## src/rtl/spi_pkg_reader_pkg.sv

```systemverilog
// Shared definitions for the SPI package reader: one-hot FSM encoding and
// default sizing for a full DAQ image package.
package spi_pkg_defs;

  typedef enum logic [4:0] {
    IDLE  = 5'b00001,
    SETUP = 5'b00010,
    SHIFT = 5'b00100,
    HOLD  = 5'b01000,
    DONE  = 5'b10000
  } state_e;

  localparam int DEF_PACKAGE_SIZE = 4864;
  localparam int DEF_CNT_W        = 14;
  localparam int DEF_SCK_HALF     = 4;
  localparam int DEF_CS_SETUP     = 2;
  localparam int DEF_CS_HOLD      = 2;

endpackage

```

## src/rtl/spi_sck_gen.sv

```systemverilog
// SPI clock generator: sck toggles every SCK_HALF cycles while active, idles low.
// Strobes are combinational and mark the sys_clk edge at which sck will change.
module spi_sck_gen #(
  parameter int SCK_HALF = 4
) (
  input  logic sys_clk,
  input  logic sys_rst_n,
  input  logic active,
  output logic sck,
  output logic rise_stb,
  output logic fall_stb
);

  localparam int HC_W = (SCK_HALF > 1) ? $clog2(SCK_HALF) : 1;

  logic [HC_W-1:0] hcnt;
  logic            wrap;

  assign wrap     = active && (hcnt == HC_W'(SCK_HALF - 1));
  assign rise_stb = wrap && !sck;
  assign fall_stb = wrap && sck;

  always_ff @(posedge sys_clk or negedge sys_rst_n) begin
    if (!sys_rst_n) begin
      hcnt <= '0;
      sck  <= 1'b0;
    end else if (!active) begin
      hcnt <= '0;
      sck  <= 1'b0;
    end else if (wrap) begin
      hcnt <= '0;
      sck  <= ~sck;
    end else begin
      hcnt <= hcnt + 1'b1;
    end
  end

endmodule

```

## src/rtl/spi_pkg_reader.sv

```systemverilog
// SPI mode-0 master that drains one package from the DAQ slave per interrupt
// edge, holding cs_n low for the whole package and strobing out each byte.
module spi_pkg_reader
  import spi_pkg_defs::*;
#(
  parameter int PACKAGE_SIZE = DEF_PACKAGE_SIZE,
  parameter int CNT_W        = DEF_CNT_W,
  parameter int SCK_HALF     = DEF_SCK_HALF,
  parameter int CS_SETUP     = DEF_CS_SETUP,
  parameter int CS_HOLD      = DEF_CS_HOLD
) (
  input  logic             sys_clk,
  input  logic             sys_rst_n,
  input  logic             enable,
  input  logic             intr_in,
  input  logic             miso,
  output logic             sck,
  output logic             cs_n,
  output logic [7:0]       rx_data,
  output logic             rx_valid,
  output logic             pkg_done,
  output logic             busy,
  output logic [CNT_W-1:0] byte_cnt
);

  localparam int TMR_W = 4;

  state_e           state, state_nxt;
  logic [2:0]       intr_sync;
  logic             intr_edge;
  logic             pending;
  logic             start;
  logic [TMR_W-1:0] tmr;
  logic [2:0]       bit_cnt;
  logic [7:0]       shreg;
  logic             rise_stb, fall_stb;

  spi_sck_gen #(.SCK_HALF(SCK_HALF)) u_sck_gen (
    .sys_clk   (sys_clk),
    .sys_rst_n (sys_rst_n),
    .active    (state == SHIFT),
    .sck       (sck),
    .rise_stb  (rise_stb),
    .fall_stb  (fall_stb)
  );

  // intr_sync[1:0] synchronise, intr_sync[2] is the delayed copy for edge detect
  assign intr_edge = intr_sync[1] & ~intr_sync[2];

  always_ff @(posedge sys_clk or negedge sys_rst_n) begin
    if (!sys_rst_n) begin
      intr_sync <= '0;
      pending   <= 1'b0;
    end else begin
      intr_sync <= {intr_sync[1:0], intr_in};
      if (intr_edge)  pending <= 1'b1;
      else if (start) pending <= 1'b0;
    end
  end

  always_ff @(posedge sys_clk or negedge sys_rst_n) begin
    if (!sys_rst_n) state <= IDLE;
    else            state <= state_nxt;
  end

  always_comb begin
    state_nxt = state;
    start     = 1'b0;
    unique case (state)
      IDLE:  if (pending && enable) begin
               state_nxt = SETUP;
               start     = 1'b1;
             end
      SETUP: if (tmr == TMR_W'(CS_SETUP - 1)) state_nxt = SHIFT;
      SHIFT: if (fall_stb && byte_cnt == CNT_W'(PACKAGE_SIZE)) state_nxt = HOLD;
      HOLD:  if (tmr == TMR_W'(CS_HOLD - 1)) state_nxt = DONE;
      DONE:  state_nxt = IDLE;
      default: state_nxt = IDLE;
    endcase
  end

  assign cs_n     = ~((state == SETUP) || (state == SHIFT) || (state == HOLD));
  assign pkg_done = (state == DONE);
  assign busy     = (state != IDLE);

  always_ff @(posedge sys_clk or negedge sys_rst_n) begin
    if (!sys_rst_n) begin
      tmr      <= '0;
      bit_cnt  <= '0;
      shreg    <= '0;
      rx_data  <= '0;
      rx_valid <= 1'b0;
      byte_cnt <= '0;
    end else begin
      rx_valid <= 1'b0;
      // shared dwell timer for SETUP and HOLD; restarts on every state change
      if ((state == SETUP || state == HOLD) && state_nxt == state) tmr <= tmr + 1'b1;
      else                                                          tmr <= '0;
      if (state == SETUP) begin
        byte_cnt <= '0;
        bit_cnt  <= '0;
      end else if (rise_stb) begin
        shreg   <= {shreg[6:0], miso};
        bit_cnt <= bit_cnt + 1'b1;
        if (bit_cnt == 3'd7) begin
          rx_data  <= {shreg[6:0], miso};
          rx_valid <= 1'b1;
          byte_cnt <= byte_cnt + 1'b1;
        end
      end
    end
  end

endmodule

```

## config.mk

```make
export PLATFORM = asap7
export DESIGN_NAME = spi_pkg_reader
export DESIGN_NICKNAME = d
export VERILOG_FILES = /design/src/rtl/spi_pkg_reader_pkg.sv /design/src/rtl/spi_sck_gen.sv /design/src/rtl/spi_pkg_reader.sv
export SDC_FILE = /design/constraint.sdc
export NUM_CORES = 1
export LEC_CHECK = 0
export ABC_CLOCK_PERIOD_IN_PS = 1050
export BUFFER_PORTS_ARGS = -buffer_cell BUFx3_ASAP7_75t_R
export CORE_MARGIN = 1
export CORE_UTILIZATION = 45
export CORNER = WC
export DETAILED_ROUTE_END_ITERATION = 12
export PLACE_DENSITY = 0.66
export SYNTH_ARGS = -nofsm -noshare
export SYNTH_HDL_FRONTEND = slang
export SYNTH_HIERARCHICAL = 1
export SYNTH_MINIMUM_KEEP_SIZE = 0
export SYNTH_SLANG_ARGS = --single-unit
```

## constraint.sdc

```tcl
# times in ps, capacitances in fF
create_clock -name sys_clk -period 1050 [get_ports sys_clk]
set_clock_uncertainty 20 [all_clocks]
set_input_delay 52.5 -clock sys_clk [delete_from_list [all_inputs] [get_ports sys_clk]]
set_output_delay 52.5 -clock sys_clk [all_outputs]
set_load 1 [all_outputs]
```

After elaboration in Yosys (flattened, before gate mapping)
Cells that the tools add are included.
Widths: inputs -> output; s select.
Word-level totals
  bits in latches: 0
  memory bits (read-only): 0
  memories: 0
  output and inout bits: 27
  flip-flop bits (word level): 49
  bits in writable memories: 0
Cells by class
  multiplexer cells: 22
  bitwise operators: 5
  add/sub/neg operators: 4
  equality and inequality tests: 12
  multiply operators: 0
  divide/modulo/power cells: 0
  order comparisons: 0
  shift-type cells: 0
  reduce and logical (&&, ||, !) cells: 16
Operators with widths (number)
  $mux 14: 3
  $mux 5: 4
  $pmux 5 s4: 1
  $add 14x1->14 const B: 1
  $eq 14x13->1 const B: 1
  $mux 1: 9
  $logic_and 1x1->1: 6
  $mux 3: 2
  $reduce_bool 2->1: 3
  $eq 5x1->1 const B: 1
  $eq 5x2->1 const B: 1
  $eq 5x3->1 const B: 1
  $eq 5x4->1 const B: 1
  $eq 5x5->1: 1
  $eq 5x5->1 const B: 1
  $ne 5x1->1 const B: 1
  $add 4x1->4 const B: 1
  $eq 4x1->1 const B: 1
  $mux 2: 2
  $mux 4: 1
  $not 1->1: 4
  $reduce_and 2->1: 2
  $add 3x1->3 const B: 1
  $eq 3x3->1 const B: 1
  7 further kinds: 9

Depth between registers and ports, before layout
Gate-level depths: netlist (run 1).
  word-level depth: 9
  mapped depth: 8
  mapped depth without buffers: 7

Modules after synthesis
Netlist (run 1), hierarchy kept.
Modules (own cells, without submodules)
  spi_pkg_reader: seq. area each 17.438 µm², times used 1, cells an instance 224, area an instance 33.359 µm²
  spi_sck_gen: seq. area each 1.137 µm², times used 1, cells an instance 14, area an instance 2.260 µm²

Worst setup path after synthesis (run 1)
OpenSTA, ideal clock, no wires.
  kind: reg2reg
  start: register state[2]
  end: register byte_cnt[7]
  path buffers: 1
  cell stages (with the launch flop): 9
  setup time: 39.5 ps
  period minus slack after synthesis: 570.5 ps
  data required time: 990.5 ps
  arrival: 511.1 ps
  path slack: 479.5 ps
  cell sequence: DFFASRHQNx1 INVx1 AND5x1 AND3x2 INVx1 OR4x1 BUFx2 OR5x1 OAI21x1
Between the ends
  longest elaborated chain between the ends: 5
  elaborated cells on any way between the ends: 8
  classes of those cells: eq/ne: 2; mux: 1; reduce/logical: 5
RTL lines
  from (decl): RTL line spi_pkg_reader.sv:28  | state_e state, state_nxt;
  from (signal assigned): RTL line spi_pkg_reader.sv:63  | else state <= state_nxt;
  $eq 5x3->1: RTL line spi_pkg_reader.sv:41  | .active (state == SHIFT),
  $logic_and 1x1->1: RTL line spi_sck_gen.sv:19  | assign wrap = active && (hcnt == HC_W'(SCK_HALF - 1));
  $logic_and 1x1->1: RTL line spi_sck_gen.sv:20  | assign rise_stb = wrap && !sck;
  via rise_stb: RTL line spi_pkg_reader.sv:36  | logic rise_stb, fall_stb;
  $reduce_bool 2->1 (no source line)
  $reduce_and 2->1 (no source line)
  to (signal assigned): RTL line spi_pkg_reader.sv:108  | byte_cnt <= byte_cnt + 1'b1;
  to (decl): RTL line spi_pkg_reader.sv:23  | output logic [CNT_W-1:0] byte_cnt
The timed path passes the listed nets, and every way through them passes these cells.
A chain may end at the register's enable or synchronous reset.

Worst setup path in the final report (run 1)
  start: register state[2]
  end: register rx_data[4]
Between the ends
  longest elaborated chain between the ends: 4
  elaborated cells on any way between the ends: 6
  classes of those cells: eq/ne: 2; bitwise: 1; reduce/logical: 3
RTL lines
  $eq 5x3->1: RTL line spi_pkg_reader.sv:41
  $logic_and 1x1->1: RTL line spi_sck_gen.sv:19
  $logic_and 1x1->1: RTL line spi_sck_gen.sv:20
  via rise_stb: RTL line spi_pkg_reader.sv:36
  $reduce_and 3->1 (no source line)
  to (signal assigned): RTL line spi_pkg_reader.sv:106  | rx_data <= {shreg[6:0], miso};
  to (decl): RTL line spi_pkg_reader.sv:19  | output logic [7:0] rx_data,
The timed path passes the listed nets, and every way through them passes these cells.

==> results.sh, run 1 <==
export IMPL_drive_above_1_share=0.277
export IMPL_p_per_area_nw_per_um2=1450
export IMPL_rsz0062_at_grt="false"
export IMPL_areaGrowthSynthToFinish_pct=21.9
export IMPL_grt_pass1_vias=2242
export IMPL_seq_area_um2=18.6
export IMPL_r2r_cells=6
export IMPL_h_tree_depth=2
export IMPL_viasPerCell=6.28
export IMPL_fillers=407
export IMPL_synth_cell_types=34
export IMPL_drc=0
export IMPL_p_leak_nw=500
export IMPL_clock_path_buffers=2
export IMPL_hold_viol_final=0
export IMPL_hpwl_um=448
export IMPL_pin_count=32
export IMPL_crit_path_max_fanout=16
export IMPL_final_cell_area_um2=43.4
export IMPL_start_util=0.466
export IMPL_vias=2486
export IMPL_min_path_cells=4
export IMPL_worstPathRequired_ps=1085
export IMPL_synthFlopType="DFFASRHQNx1"
export IMPL_fp_coreArea_um2=76.5
export IMPL_cap_violations=0
export IMPL_numCtsBuffers=5
export IMPL_synthCells=238
export IMPL_grt_overflow=0
export IMPL_finalWirelength_um=645
export IMPL_die_h_um=10.9
export IMPL_clock_sinks=49
export IMPL_multiInputGateArea_um2=14.4
export IMPL_critPathMaxStageDelay_ps=132
export IMPL_arrival_ps=691
export IMPL_port_buffers=31
export IMPL_ys_seq_elements=49
export IMPL_netlist_area_um2=35.6
export IMPL_drt_iter0_markers=55
export IMPL_min_delay_path_class="in -> reg"
export IMPL_gr_usage_all_layers=0.0688
export IMPL_period_minus_slack_ps=656
export IMPL_wl_per_cell_um=1.63
export IMPL_antenna_left=0
export IMPL_final_setup_tns_ps=0
export IMPL_die_x_um=10.9
export IMPL_die_area_um2=119
export IMPL_ir_drop_v=0.000437
export IMPL_relSlewSlack=0.233
export IMPL_clock_latency_ps=87
export IMPL_grt_max_degree=37
export IMPL_cts_tree="done"
export IMPL_ys_seq_area_frac=0.521
export IMPL_finalMaxSlewViolations=0
export IMPL_nets=336
export IMPL_postCtsSetupRepairBufs=0
export IMPL_min_period_over_period=0.625
export IMPL_crit_path_top_delay_cell="DFFASRHQNx1"
export IMPL_gp_congestion=0.522
export IMPL_synthArstFlopShare=1.00
export IMPL_worst_slew_pin_transition_ps=246
export IMPL_cp_end_kind="flip-flop"
export IMPL_dr_pass1_iters=2
export IMPL_clk_pin_slew_ps=73
export IMPL_setup_viol=0
export IMPL_status="complete, no violations"
export IMPL_fmax_mhz=1520
export IMPL_yosysWarnings=33
export IMPL_dpl_cell_area_um2=41.7
export IMPL_avgSynthCellArea_um2=0.150
export IMPL_rows=32
export IMPL_setup_worst_path_class="reg -> reg"
export IMPL_startpoint_type="flip-flop"
export IMPL_antenna_diode_count=0
export IMPL_crit_chain="INVx1 -> AND5x1 -> AND3x2 -> AND3x1 -> NAND2x1 -> AOI21x1"
export IMPL_clockRootBuffer="BUFx2"
export IMPL_grt_pass1_wl_mm=1.07
## kinds of logic (layout without fill, tap and decap cells)
logic type | Yosys count | after routing | share of synthesized area
buf+inv | 52 | 99 | 0.0725
simple gates | 84 | 84 | 0.227
other cells | 2 | 49 | 0.00246
flops | 49 | 49 | 0.521
compound gates | 44 | 44 | 0.144
xor+xnor | 7 | 7 | 0.0319
## sequential cells by signal, indices dropped and copies added (netlist names)
| register | flops |
|---|---|
| bit_cnt | 3 |
| byte_cnt | 14 |
| intr_sync | 3 |
| pending | 1 |
| rx_data | 8 |
| rx_valid | 1 |
| shreg | 7 |
| state | 5 |
| tmr | 4 |
| u_sck_gen/hcnt | 2 |
| u_sck_gen/sck | 1 |
## synth_stat cells (all sizes together), types with 7 or more instances
cell       count  area share
OR3            8       0.020
OR4            7       0.020
NOR2           8       0.020
AND2           9       0.024
INV           44       0.055
AO21          12       0.030
DFFASRHQN     49        0.52
AND3          26       0.065
AOI21         13       0.043
BUF            8       0.018
AND5           7       0.023
## critical path: cells and delay by family (launching register included)
family,cells,cell delay [ps]
and+or+nand+nor,4,412
buffers and inverters,1,23
DFF,1,132
AOI/OAI and AO/OA,1,33
## power by group
part,internal (mW),switching [mW]
combinational,0.00540,0.00821
sequential,0.0274,0.00160
clock,0.00521,0.0148
## through the flow
step | hold WS, ps | total power, mW | setup WS [ps] | util | instances
2_1_floorplan | -10.3 | 0.0400 | 479 | - | 285
3_3_place_gp | 37.2 | 0.0432 | 421 | 0.545 | 373
3_5_place_dp | 37.5 | 0.0432 | 413 | 0.545 | 373
4_1_cts | 3.31 | 0.0634 | 398 | 0.567 | 395
5_1_grt | 2.11 | 0.0656 | 368 | 0.567 | 396
6_report | 5.60 | 0.0631 | 394 | 0.567 | 396
## path summary, 6_finish.rpt
check	start	to	slack [ps]
max in group asynchronous	sys_rst_n	shreg[3]	814
min in group asynchronous	sys_rst_n	state[0]	28
min reg2reg	intr_sync[0]	intr_sync[1]	47
max reg2reg	state[2]	rx_data[4]	394
max	state[2]	rx_data[4]	394
min	miso	rx_data[0]	6
## per-layer routing
metal | vias up | wire length, µm | track usage | share of wire
M5 | 0 | 19 | 0.0201 | 0.029
M4 | 24 | 49 | 0.0194 | 0.076
M7 | - | 0 | 0 | 0
M3 | 121 | 336 | 0.138 | 0.52
M1 | 939 | - | - | -
M2 | 1402 | 239 | 0.158 | 0.37
M6 | 0 | 0 | 0 | 0
## area by class of cell
type	instances	area share
clock buffer	5	0.00839
clock inverter	3	0.00604
inverter	44	0.0450
multi-input combinational	135	0.331
sequential	49	0.428
tap	64	0.0430
tie	49	0.0494
timing repair buffer	47	0.0893
## placed cells by master, fill, tap and decap left out
cell and n:
OA211x2 1, OR3x1 8, BUFx2 21, AO21x1 11, NOR3x1 1, OR2x2 4
OR2x4 1, AND3x1 23, BUFx3 31, OA21x2 6, AND5x1 7, XOR2x2 1
INVx6 1, NAND2x1 4, AOI21x1 13, OR4x1 6, AO22x1 1, OA31x2 3
AND2x2 8, OR4x2 1, AO21x2 1, AND4x1 3, INVx1 43, OR5x1 5
AND4x2 1, AND3x2 3, TIEHIx1 49, XOR2x1 1, NOR2x1 8, DFFASRHQNx1 49
OAI21x1 6, AND2x4 1, XNOR2x2 5, AOI211x1 2, INVx3 3
## timing repair
item | CTS | global route
resized for setup | 0 | 0
endpoints found under the hold margin | 54 | 1
hold buffers | 14 | 1
No activity file was read; power rests on OpenSTA's default activity.
==> inputs of run 2 (changes only) <==
Settings changed: ABC_CLOCK_PERIOD_IN_PS 1050 to 600, PLACE_DENSITY 0.66 to 0.68.
Clock period 1050 ps to 600 ps, I/O delays scaled along.
==> run 2 against run 1 <==
  * Clock-buffer cell count is 1 higher
  * Global-route usage barely moved
  * Utilization rose by 0.50 points
  * Power increased by 78%
  * Sequential share of layout area shrank 0.37 points
  * Sequential cell count stayed put
  * Die area unchanged
  * Non-clock buffer count increased by 4
  * Setup slack got worse by 350 ps
  * Largest power group unchanged
  * Highest routed layer unchanged
==> results.sh, run 2 (same netlist as run 1, synthesis figures left out) <==
export IMPL_wl_per_cell_um=1.61
export IMPL_setup_viol=0
export IMPL_p_per_area_nw_per_um2=2570
export IMPL_gp_congestion=0.540
export IMPL_max_flop_register="byte_cnt"
export IMPL_worst_slew_pin_transition_ps=179
export IMPL_cp_end_kind="flip-flop"
export IMPL_fp_coreArea_um2=76.5
export IMPL_min_delay_path_class="in -> async"
export IMPL_period_minus_slack_ps=560
export IMPL_nets=340
export IMPL_gr_usage_all_layers=0.0690
export IMPL_die_area_um2=119
export IMPL_place_inst=376
export IMPL_status="complete, no violations"
export IMPL_cap_violations=0
export IMPL_clk_pin_slew_ps=64
export IMPL_top_regs="byte_cnt: 14 flops, rx_data: 8 flops, shreg: 7 flops"
export IMPL_vias=2439
export IMPL_drc=0
export IMPL_dr_pass1_iters=4
export IMPL_antenna_diode_count=0
export IMPL_min_period_over_period=0.934
export IMPL_startpoint="state[2]"
export IMPL_ir_drop_v=0.000866
export IMPL_hold_viol_final=0
export IMPL_viasPerCell=6.11
export IMPL_rsz0062_at_grt="false"
export IMPL_start_util=0.466
export IMPL_finalWorstSetupSlack_ps=39.8
export IMPL_final_cell_area_um2=43.8
export IMPL_dpl_cell_area_um2=41.9
export IMPL_clockRootBuffer="BUFx2"
export IMPL_fin_util=0.572
export IMPL_h_tree_depth=2
export IMPL_die_x_um=10.9
export IMPL_multiInputGateArea_um2=14.4
export IMPL_final_setup_tns_ps=0
export IMPL_grt_pass1_wl_mm=1.08
export IMPL_crit_path_max_fanout=16
export IMPL_finalWirelength_um=641
export IMPL_rows=32
export IMPL_antenna_left=0
export IMPL_drt_iter0_markers=41
export IMPL_grt_pass1_vias=2367
export IMPL_finalMaxSlewViolations=0
export IMPL_fmax_mhz=1790
export IMPL_grt_max_degree=49
export IMPL_arrival_ps=593
export IMPL_setup_worst_path_class="reg -> reg"
export IMPL_r2r_setup_slack_ps=40
export IMPL_clock_sinks=49
export IMPL_hpwl_um=448
export IMPL_grt_overflow=0
export IMPL_clock_path_buffers=2
export IMPL_port_buffers=31
export IMPL_fillers=422
export IMPL_p_leak_nw=512
export IMPL_numCtsBuffers=5
export IMPL_die_h_um=10.9
export IMPL_fin_cells=399
export IMPL_startpoint_type="flip-flop"
export IMPL_layout_common_cells="DFFASRHQNx1 (49), TIEHIx1 (49), INVx1 (43)"
export IMPL_areaGrowthSynthToFinish_pct=23.0
export IMPL_seq_area_um2=18.6
export IMPL_pin_count=32
export IMPL_r2r_start="state[2]"
export IMPL_clock_latency_ps=85
export IMPL_cts_tree="done"
export IMPL_drive_above_1_share=0.284
export IMPL_worstPathRequired_ps=633
export IMPL_preCtsSetupSlack_ps=49.2
export IMPL_largest_reg_flops=14
export IMPL_relSlewSlack=0.442
## run 2: area by class of cell
type                       count  share of cell area
tie                           49              0.0489
sequential                    49               0.424
tap                           64              0.0426
multi-input combinational    135               0.328
inverter                      44              0.0446
clock inverter                 1             0.00166
clock buffer                   6              0.0130
timing repair buffer          51              0.0969
## run 2: final timing paths
check / cells after the start / endpoint
setup / recovery: 6 / rx_data[4]
hold / removal: 6 / state[0]
setup reg to reg: 6 / rx_data[4]
hold reg to reg: 1 / intr_sync[1]
max in group asynchronous: 6 / shreg[2]
min in group sys_clk: 5 / rx_data[0]
## run 2: where the power goes
| part | internal [mW] | switching [mW] |
|---|---|---|
| Combinational | 0.0104 | 0.0148 |
| Clock | 0.0128 | 0.0232 |
| Sequential | 0.0479 | 0.00289 |
## run 2: critical path, cell delays in order, from the launching register on
cell	delay [ps]
DFFASRHQNx1	131
INVx1	23
AND5x1	65
AND3x2	49
AND3x1	111
NAND2x1	94
AOI21x1	33
## run 2: layer usage
| layer | wire length [µm] | global-route usage | vias up |
|---|---|---|---|
| M6 | 0 | 0 | 0 |
| M1 | - | - | 945 |
| M3 | 324 | 0.142 | 118 |
| M5 | 18 | 0.0212 | 0 |
| M4 | 41 | 0.0217 | 24 |
| M2 | 256 | 0.152 | 1352 |
| M7 | 0 | 0 | - |
## run 2: through the flow
| stage | hold slack (ps) | power, mW |
|---|---|---|
| after floorplan | -32.8 | 0.0698 |
| after global placement | 14.7 | 0.0755 |
| after detailed placement | 14.8 | 0.0756 |
| after CTS | 4.26 | 0.113 |
| after global routing | 5.71 | 0.117 |
| final | 9.94 | 0.113 |
## run 2: what timing repair did
action,in CTS,in global routing
hold buffers,16,0
setup buffers,0,0
endpoints found under the hold margin,55,0
